File: src/rtl/sync_fifo_pkg.sv
// Shared helpers and default threshold levels for sync_fifo_param.
// Integrators use these when instantiating the FIFO.
package sync_fifo_pkg;

  localparam int DEF_DATA_W   = 8;
  localparam int DEF_DEPTH    = 16;
  localparam int DEF_AE_LEVEL = 2;

  function automatic int addr_width(input int depth);
    return (depth > 1) ? $clog2(depth) : 1;
  endfunction

  function automatic int def_af_level(input int depth);
    return depth - 2;
  endfunction

endpackage

File: src/rtl/sync_fifo_param_fifo_ram.sv
// Flop-array storage for sync_fifo_param.
// Synchronous write, combinational read, no reset on the array.
module fifo_ram
  import sync_fifo_pkg::*;
#(
  parameter int DATA_W = DEF_DATA_W,
  parameter int DEPTH  = DEF_DEPTH,
  parameter int ADDR_W = addr_width(DEPTH)
) (
  input  logic              clk,
  input  logic              we,
  input  logic [ADDR_W-1:0] waddr,
  input  logic [DATA_W-1:0] wdata,
  input  logic [ADDR_W-1:0] raddr,
  output logic [DATA_W-1:0] rdata
);

  logic [DATA_W-1:0] mem [DEPTH];

  always_ff @(posedge clk) begin
    if (we) mem[waddr] <= wdata;
  end

  assign rdata = mem[raddr];

endmodule

File: src/rtl/sync_fifo_param.sv
// Parametrised single-clock FIFO with flush, threshold flags and error pulses.
// Define SYNC_FIFO_FWFT_EN for first-word-fall-through output.
module sync_fifo_param
  import sync_fifo_pkg::*;
#(
  parameter int DATA_W   = DEF_DATA_W,
  parameter int DEPTH    = DEF_DEPTH,
  parameter int ADDR_W   = $clog2(DEPTH),
  parameter int AF_LEVEL = def_af_level(DEPTH),
  parameter int AE_LEVEL = DEF_AE_LEVEL
) (
  input  logic              clk,
  input  logic              rst_an,
  input  logic              clr,
  input  logic              wr_en,
  input  logic [DATA_W-1:0] data_in,
  input  logic              rd_en,
  output logic [DATA_W-1:0] data_out,
  output logic              full,
  output logic              empty,
  output logic              almost_full,
  output logic              almost_empty,
  output logic [ADDR_W:0]   count,
  output logic              overflow,
  output logic              underflow
);

  localparam logic [ADDR_W:0]   CNT_FULL = (ADDR_W+1)'(DEPTH);
  localparam logic [ADDR_W:0]   CNT_AF   = (ADDR_W+1)'(AF_LEVEL);
  localparam logic [ADDR_W:0]   CNT_AE   = (ADDR_W+1)'(AE_LEVEL);
  localparam logic [ADDR_W:0]   CNT_ONE  = (ADDR_W+1)'(1);
  localparam logic [ADDR_W-1:0] PTR_ONE  = ADDR_W'(1);

  logic [ADDR_W-1:0] wr_ptr;
  logic [ADDR_W-1:0] rd_ptr;
  logic [DATA_W-1:0] rd_data;
  logic              wr_ok;
  logic              rd_ok;

  assign wr_ok = wr_en & ~full;
  assign rd_ok = rd_en & ~empty;

  fifo_ram #(
    .DATA_W (DATA_W),
    .DEPTH  (DEPTH),
    .ADDR_W (ADDR_W)
  ) u_ram (
    .clk   (clk),
    .we    (wr_ok & ~clr),
    .waddr (wr_ptr),
    .wdata (data_in),
    .raddr (rd_ptr),
    .rdata (rd_data)
  );

  always_ff @(posedge clk or negedge rst_an) begin
    if (!rst_an) begin
      wr_ptr    <= '0;
      rd_ptr    <= '0;
      count     <= '0;
      overflow  <= 1'b0;
      underflow <= 1'b0;
    end else if (clr) begin
      wr_ptr    <= '0;
      rd_ptr    <= '0;
      count     <= '0;
      overflow  <= 1'b0;
      underflow <= 1'b0;
    end else begin
      if (wr_ok) wr_ptr <= wr_ptr + PTR_ONE;
      if (rd_ok) rd_ptr <= rd_ptr + PTR_ONE;
      unique case ({wr_ok, rd_ok})
        2'b10:   count <= count + CNT_ONE;
        2'b01:   count <= count - CNT_ONE;
        default: count <= count;
      endcase
      overflow  <= wr_en & full;
      underflow <= rd_en & empty;
    end
  end

  assign full         = (count == CNT_FULL);
  assign empty        = (count == '0);
  assign almost_full  = (count >= CNT_AF);
  assign almost_empty = (count <= CNT_AE);

`ifdef SYNC_FIFO_FWFT_EN
  // Head word is exposed directly; rd_en only acknowledges it.
  assign data_out = empty ? '0 : rd_data;
`else
  logic [DATA_W-1:0] dout_q;

  always_ff @(posedge clk or negedge rst_an) begin
    if (!rst_an) begin
      dout_q <= '0;
    end else if (clr) begin
      dout_q <= '0;
    end else if (rd_ok) begin
      dout_q <= rd_data;
    end
  end

  assign data_out = dout_q;
`endif

endmodule

File: config.mk
export PLATFORM = asap7
export DESIGN_NAME = sync_fifo_param
export DESIGN_NICKNAME = d
export VERILOG_FILES = /design/src/rtl/sync_fifo_pkg.sv /design/src/rtl/sync_fifo_param_fifo_ram.sv /design/src/rtl/sync_fifo_param.sv
export SDC_FILE = /design/constraint.sdc
export NUM_CORES = 1
export LEC_CHECK = 0
export ABC_AREA = 1
export BUFFER_PORTS_ARGS = -buffer_cell BUFx2_ASAP7_75t_R
export CAP_MARGIN = 20
export CORE_MARGIN = 1.5
export CORE_UTILIZATION = 25
export CORNER = TC
export CTS_CLUSTER_DIAMETER = 20
export DETAILED_ROUTE_END_ITERATION = 8
export PLACE_DENSITY = 0.5
export SLEW_MARGIN = 25
export SYNTH_ARGS = -nofsm -noshare
export SYNTH_HDL_FRONTEND = slang
export SYNTH_HIERARCHICAL = 1
export SYNTH_MINIMUM_KEEP_SIZE = 0
export SYNTH_SLANG_ARGS = --single-unit
File: constraint.sdc
# times in ps, capacitances in fF
create_clock -name clk -period 1030 [get_ports clk]
set_input_delay 103 -clock clk [delete_from_list [all_inputs] [get_ports clk]]
set_output_delay 103 -clock clk [all_outputs]
set_load 0.5 [all_outputs]
# Word level (Yosys, flattened, before mapping)
# Memory sizes are Yosys's and may differ from the RTL's.
# Cells that the tools add are included.
# Widths: inputs -> output; s select.
# totals
register_bits	23
mem_bits_rw	128
out_inout_bits	19
memories	1
# classes
addsub	4
magnitude_cmp	2
n_eq_ne	3
n_mux	12
n_bitwise	8
reduce_logical	4
# memory_table
memory	depth	width	rd	rd_ports_with_merged_regs	wr	line	text
u_ram.mem	16	8	1	0	1	sync_fifo_param_fifo_ram.sv:18	logic [DATA_W-1:0] mem [DEPTH];
# op_table
operator	n
$mux 4	4
$mux 8	2
$pmux 5 s2	1
$add 4x1->4 const B	2
$add 5x1->5 const B	1
$and 1x1->1	5
$eq 5x5->1 const B	1
$ge 5x4->1 const B	1
$le 5x2->1 const B	1
$logic_not 5->1	1
$mux 5	1
$sub 5x1->5 const B	1
$mux 1	4
$reduce_bool 2->1	2
$not 1->1	3
$reduce_bool 3->1	1
$eq 2x1->1 const B	1
$eq 2x2->1 const B	1

# Logic depth before layout (Yosys ltp)
# Gate-level depths: netlist of run 1.
# logic_depth
ltp_word	6
ltp_mapped	12
mapped_depth_nobuf	11

# Cells and area by module
# The synthesis of run 1 kept the hierarchy.
# modules_own_cells
mod	instances	cells_each	area_per_inst_um2	seq_area_each_um2
fifo_ram	1	698	94.070	37.325
sync_fifo_param	1	139	19.406	8.719

# Worst setup path after synthesis of run 1
# No wires, ideal clock.
# synth_path
kind	register -> register
from	reg count[2]
to	reg count[3]
setup_ps	27.3
t_arrival_ps	335.7
path_slack_ps	667.1
stages_incl_launch_ff	11
cell_sequence	DFFASRHQNx1 > BUFx4f > NAND2x2 > NOR2x1 > AOI21x1 > NOR2x1 > FAx1 > FAx1 > XOR2x2 > XOR2x2 > OAI22x1
# synth_via
elab_chain_len	6
elab_cells_between_ends	13
classes_between	add/sub: 2; eq/ne: 3; mux: 2; bitwise: 4; reduce/logical: 2
# synth_rtl
element	line	text
start: declaration	sync_fifo_param.sv:23	output logic [ADDR_W:0] count,
start signal: assignment	sync_fifo_param.sv:73	2'b10: count <= count + CNT_ONE;
start signal: assignment	sync_fifo_param.sv:74	2'b01: count <= count - CNT_ONE;
start signal: assignment	sync_fifo_param.sv:75	default: count <= count;
$eq 5x5->1 or $logic_not 5->1 (tied branches)	sync_fifo_param.sv:82, sync_fifo_param.sv:83	
$not 1->1 (on tied branches)	sync_fifo_param.sv:40, sync_fifo_param.sv:41	
$and 1x1->1 (on tied branches)	sync_fifo_param.sv:40, sync_fifo_param.sv:41	
$eq 2x1->1 or $eq 2x2->1 (tied branches)	sync_fifo_param.sv:72	unique case ({wr_ok, rd_ok})
$pmux 5 s2	sync_fifo_param.sv:72	
$mux 5	sync_fifo_param.sv:63	end else if (clr) begin
# Parallel ways exist; a longest one is shown, timed or not.
# A chain may end at the register's enable or synchronous reset.

# Worst setup path in the final report of run 1
# layout_path
from	reg rd_ptr[0]
to	reg dout_q[0] (netlist: data_out[0])
# layout_via
elab_chain_len	3
# layout_rtl
element	line	text
start: declaration	sync_fifo_param.sv:35	logic [ADDR_W-1:0] rd_ptr;
start signal: assignment	sync_fifo_param.sv:71	if (rd_ok) rd_ptr <= rd_ptr + PTR_ONE;
$mem_v2 16x8	n/a	
net rd_data[0]	sync_fifo_param.sv:36	logic [DATA_W-1:0] rd_data;
$mux 8	sync_fifo_param.sv:98	end else if (rd_ok) begin
$mux 8	sync_fifo_param.sv:96	end else if (clr) begin
end signal: assignment	sync_fifo_param.sv:99	dout_q <= rd_data;
end: declaration	sync_fifo_param.sv:91	logic [DATA_W-1:0] dout_q;
# The timed path passes the listed nets, and every way through them passes these cells. The select of a mux whose other input is x is not followed.

==> impl_metrics.toml, run 1 <==
[global_routing]
grt_pass1_vias = 6293
grt_pass1_wl_um = 3690
overflow = 0
grt_max_degree = 46
track_usage_pct = 5.06

[cts]
h-tree-depth = 4
cts.sinks = 151
insertion_delay_ps = 84
cts.path.max_buffers = 2
clkTransAtPathRegs_ps = 14
cts-resized-gates = 0
cts_inserted_buffers = 17
ctsHoldBuffers = 0
cts_setup_buffers = 0
cts-root-buf = "BUFx8"
cts_tree = "done"

[detailed_routing]
routedWlPerCell_um = 2.39
drtPass1Iterations = 3
drc = 0
via_per_inst = 6.94
num_vias = 7139
finalWirelength_um = 2460
drtAntennaViolNets = 0
drt_iter0_markers = 96

[worst_setup_path]
critPathMaxStageDelay_ps = 82
r2r_end = "data_out[0]"
cp_slowest_cell = "BUFx3"
worst_path_most_repeated_cell = "AOI21x1"
r2r_setup_slack_ps = 580
reg2regPathDepth = 9
arrival_ps = 507
start_kind = "flip-flop"
critPathCaptureType = "flip-flop"
path_cells = "INVx2, INVx3, BUFx3, AOI21x1, AOI21x1, AOI21x1, NAND2x1, NAND2x1, AO22x1"
crit_fanout = 45
cp_num_buf_inv = 3
r2r_start = "rd_ptr[0]"
crit_family = "buffers and inverters"
critPathKind = "reg -> reg"
worstPathRequired_ps = 1087

[die]
ioPinCount = 32
die_height_um = 24.3
core_area_um2 = 448
core.rowCount = 78
design.die.area_um2 = 591
initial_core_util_pct = 25.3
die_w_um = 24.3

[sta]
fin_ws_ps = 580
fmax_mhz = 2220
setup_tns_ps = 0
timing.final.crit_share_pct = 43.7
max_slew_margin_pct = 45.3
fin_skew_ps = 12.4
finalSetupViolCount = 0
finalCriticalPeriod_ps = 450
hold_violations = 0
rsz0062_at_grt = "no"
finalMaxSlewViolations = 0
tightest_slew_ps = 175

[layout]
ff_latch_area_um2 = 46.0
area_growth_pct = 9.52
n_antenna_cell = 0
mostFrequentLayoutCells = "183 x NAND2x1, 128 x DFFHQNx1, 120 x OA21x2"
multi_input_area_um2 = 59.5
drive_above_1_share_pct = 27.7
layout_commonest_cell = "NAND2x1"
finalNonFillerCells = 1029
fin_util_pct = 27.7
nNetsFinal = 875
fillers = 1956

[power_and_ir_drop]
p_switching_mw = 0.221
swShare_pct = 34.1
peakVddDrop_mv = 1.55
internal_power_mw = 0.427
p_leak_nw = 115
power_density_nw_per_um2 = 5210
p_total_mw = 0.648
combPwrFrac_pct = 29.7
clock_power_share_pct = 34.1
seqPwrFrac_pct = 36.3

[yosys]
syn-cell-area_um2 = 113
synth_largest_type_area_fraction_pct = 32.9
avgSynthCellArea_um2 = 0.136
synthAdderAreaFrac_pct = 0.360
ys_types = 34
yosys_warnings = 33
synth_comb_area_leader = "compound AO/OA/AOI/OAI gates"
synth.largest_area_cell = "DFFHQNx1"
synth_seq_cells = 151
yosysSeqAreaShare_pct = 40.6
synth_compound_gate_area_share_pct = 28.5
synth.area.top_cells = "DFFHQNx1 33%, NAND2x1 14%, OA21x2 11%"
synth_xor_area_share_pct = 0.565
synthCells = 837
synthSimpleGateAreaFrac_pct = 23.0

[run_status]
status = "completed"

[placement]
routabilityCongestion = 0.535
dp.cells = 997
place.detailed.hpwl_um = 1590
port_buffers = 31
dp_slack_ps = 594

[min_path]
hp-class = "in -> async"

[run]
drv_cap = 0
==> power by group through the flow <==
stage | combinational (mW) | sequential (mW) | clock (mW)
2_1_floorplan | 0.170 | 0.235 | 0
3_3_place_gp | 0.194 | 0.240 | 0
3_5_place_dp | 0.194 | 0.240 | 0
4_1_cts | 0.195 | 0.235 | 0.222
5_1_grt | 0.204 | 0.236 | 0.228
6_report | 0.192 | 0.235 | 0.221
==> registers in the layout, summed over array words and instances (netlist names) <==
register / flops
overflow: 1
count: 5
rd_ptr: 4
data_out: 8
wr_ptr: 4
u_ram/mem: 128
underflow: 1
==> worst register-to-register path, stage by stage (launching register included) <==
cell,delay (ps)
DFFASRHQNx1,71
INVx2,58
INVx3,67
BUFx3,87
AOI21x1,51
AOI21x1,18
AOI21x1,19
NAND2x1,18
NAND2x1,17
AO22x1,23
==> cells in the mapped netlist (all sizes together) <==
master and number:
NAND2 200, DFFHQN 128, OA21 120, AOI21 95
BUF 53, INV 51, OAI21 38, AO21 31
NOR2 31, DFFASRHQN 23, AND2 20, AND3 20
AO22 9, XOR2 4, NAND3 3, OAI22 3
OR3 3, FA 2, AO32 1, AOI211 1
TIEHI 1
==> cell type report <==
cell class / instances / share of cell area, %
tap: 156 / 3.66
sequential: 151 / 37.0
clock buffer: 20 / 4.88
clock inverter: 12 / 1.68
tie: 23 / 0.809
multi-input combinational: 581 / 47.9
timing repair buffer: 35 / 2.10
inverter: 51 / 1.94
==> logic make-up (layout without fill, tap and decap cells) <==
kind of cell | after synthesis | in the layout
fa+ha+maj | 2 | 2
simple gates | 277 | 277
buf+inv | 104 | 118
flops | 151 | 151
other cells | 1 | 23
xor+xnor | 4 | 4
compound gates | 298 | 298
==> stage by stage <==
stage	cell area [um^2]	hold WS, ps
floorplan	114	63.6
global placement	116	65.0
detailed placement	116	64.8
CTS	124	38.8
global route	124	39.5
finish	124	38.2
==> routing by layer <==
layer | track usage, % | routed length [um]
M5 | 1.03 | 35
M4 | 1.23 | 117
M6 | 0 | 0
M3 | 9.59 | 1140
M7 | 0 | 0
M2 | 12.8 | 1160
==> worst max-delay path by stage <==
stage,startpoint,slack [ps],to,cells after the start
6_report,rd_ptr[0],580,data_out[0],9
5_1_grt,rd_ptr[0],566,data_out[0],9
4_1_cts,rd_ptr[0],591,data_out[0],9
3_5_place_dp,rd_ptr[0],594,data_out[0],9
3_3_place_gp,rd_ptr[0],600,data_out[0],9
2_1_floorplan,count[2],667,count[3],10
No activity file was read; power rests on OpenSTA's default activity.
==> inputs of run 2 (changes only) <==
--- a/config.mk
+++ b/config.mk
@@ -13,7 +13,7 @@
 export CORNER = TC
 export CTS_CLUSTER_DIAMETER = 20
 export DETAILED_ROUTE_END_ITERATION = 8
-export PLACE_DENSITY = 0.5
+export PLACE_DENSITY = 0.52
 export SLEW_MARGIN = 25
 export SYNTH_ARGS = -nofsm -noshare
 export SYNTH_HDL_FRONTEND = slang
==> constraint.sdc (replaced) <==
# times in ps, capacitances in fF
create_clock -name clk -period 410 [get_ports clk]
set_input_delay 41 -clock clk [delete_from_list [all_inputs] [get_ports clk]]
set_output_delay 41 -clock clk [all_outputs]
set_load 0.5 [all_outputs]
==> run 2 against run 1 <==
Against the previous run:
- final area up 1.1%
- sequential power up 150%
- die area unchanged
- final cell count up 1.4%
- critical endpoint is now u_ram/mem[9][5]
- largest cell class unchanged
==> impl_metrics.toml, run 2 (synthesis results as in run 1) <==
[run_status]
status = "completed"

[cts]
cts_tree = "done"
cts.path.max_buffers = 2
insertion_delay_ps = 84
cts.sinks = 151
h-tree-depth = 4
cts-root-buf = "BUFx8"
cts_inserted_buffers = 17
cts-resized-gates = 0
clkTransAtPathRegs_ps = 14

[placement]
routabilityCongestion = 0.538
placed_cell_area_um2 = 117
place.detailed.hpwl_um = 1530
port_buffers = 31

[die]
design.die.area_um2 = 591
core.rowCount = 78
ioPinCount = 32
initial_core_util_pct = 25.3
die_height_um = 24.3
core_area_um2 = 448
die_w_um = 24.3

[sta]
max_slew_margin_pct = 56.3
hold_violations = 0
finalMaxSlewViolations = 0
setup_tns_ps = 0
rsz0062_at_grt = "no"
tightest_slew_ps = 140
fmax_mhz = 2730
fin_skew_ps = 10.8
timing.final.crit_share_pct = 89.3
finalCriticalPeriod_ps = 366
finalSetupViolCount = 0

[worst_setup_path]
path_cells = "INVx3, NAND3x1, OAI21x1, NOR2x1, AND3x1, NAND2x2, NAND2x1, OA21x2"
critPathKind = "reg -> reg"
cp_slowest_cell = "DFFASRHQNx1"
worstPathRequired_ps = 476
start_kind = "flip-flop"
cp_num_buf_inv = 1
critPathCaptureType = "flip-flop"
arrival_ps = 432
crit_fanout = 16
critPathMaxStageDelay_ps = 79
crit_family = "simple AND/OR/NAND/NOR gates"

[layout]
nNetsFinal = 889
drive_above_1_share_pct = 28.9
layout_commonest_cell = "NAND2x1"
n_antenna_cell = 0
largest_reg_flops = 128
multi_input_area_um2 = 59.5
fin_util_pct = 28.0
mostFrequentLayoutCells = "183 x NAND2x1, 128 x DFFHQNx1, 120 x OA21x2"
ff_latch_area_um2 = 46.0
area_growth_pct = 10.7
largest-register = "u_ram/mem"
fillers = 1987
stdcell_area_um2 = 126

[power_and_ir_drop]
seqPwrFrac_pct = 34.8
combPwrFrac_pct = 29.4
power_density_nw_per_um2 = 13400
p_leak_nw = 119
clock_power_share_pct = 35.8
p_switching_mw = 0.543
internal_power_mw = 1.14
swShare_pct = 32.2
peakVddDrop_mv = 4.23

[detailed_routing]
finalWirelength_um = 2390
drtAntennaViolNets = 0
drtPass1Iterations = 3
drc = 0
num_vias = 7165
drt_iter0_markers = 92
routedWlPerCell_um = 2.29
via_per_inst = 6.87

[global_routing]
grt_max_degree = 61
grt_pass1_vias = 6341
grt_pass1_wl_um = 3640
overflow = 0
track_usage_pct = 4.95

[min_path]
hp-class = "in -> reg"

[run]
drv_cap = 0
[run 2: power by group through the flow]
stage	registers [mW]	logic (mW)	clock network, mW
after floorplan	0.590	0.426	0
after global placement	0.597	0.499	0
after detailed placement	0.597	0.501	0
after CTS	0.586	0.503	0.609
after global routing	0.589	0.527	0.624
final	0.585	0.496	0.603
[run 2: final timing paths]
check / endpoint / cells after the start / start / slack [ps]
max in group asynchronous: data_out[3] / 3 / rst_an / 369
max reg2reg: u_ram/mem[9][5] / 8 / count[4] / 44
max: u_ram/mem[9][5] / 8 / count[4] / 44
min reg2reg: u_ram/mem[10][2] / 2 / u_ram/mem[10][2] / 65
min: overflow / 3 / wr_en / 4
min in group asynchronous: data_out[6] / 3 / rst_an / 5
[run 2: area by class of cell]
type	count	share of cell area (%)
Multi-Input combinational cell	581	47.4
Sequential cell	151	36.7
Clock buffer	23	5.80
Tap cell	156	3.62
Timing Repair Buffer	49	3.15
Inverter	51	1.92
Tie cell	23	0.801
Clock inverter	9	0.673
[run 2: timing repair]
action | in CTS | in global routing
setup buffers | 0 | 0
hold endpoints to repair | 25 | 0
setup endpoints to repair | 0 | 0
hold buffers | 4 | 0
[run 2: worst reg2reg max path, stage by stage, from the launching register on]
cell	delay [ps]
DFFASRHQNx1	79
INVx3	26
NAND3x1	26
OAI21x1	18
NOR2x1	17
AND3x1	75
NAND2x2	59
NAND2x1	29
OA21x2	24
[run 2: metal layers]
layer / GRT usage, % / vias to the layer above / wire length, um
M5: 1.17 / 0 / 42
M4: 1.27 / 25 / 102
M1: - / 2803 / -
M2: 12.5 / 4118 / 1130
M6: 0 / 0 / 0
M3: 9.22 / 219 / 1110
M7: 0 / - / 0
[run 2: stage by stage]
stage          hold slack [ps]  power (mW)  cells  setup slack, ps
6_report                  3.72        1.68   1043             44.0
5_1_grt                  0.915        1.74   1043             32.4
4_1_cts                   1.70        1.70   1043             45.9
3_5_place_dp              61.3        1.10   1007             46.0
3_3_place_gp              60.7        1.10   1007             50.8
2_1_floorplan             19.8        1.02    859             47.1
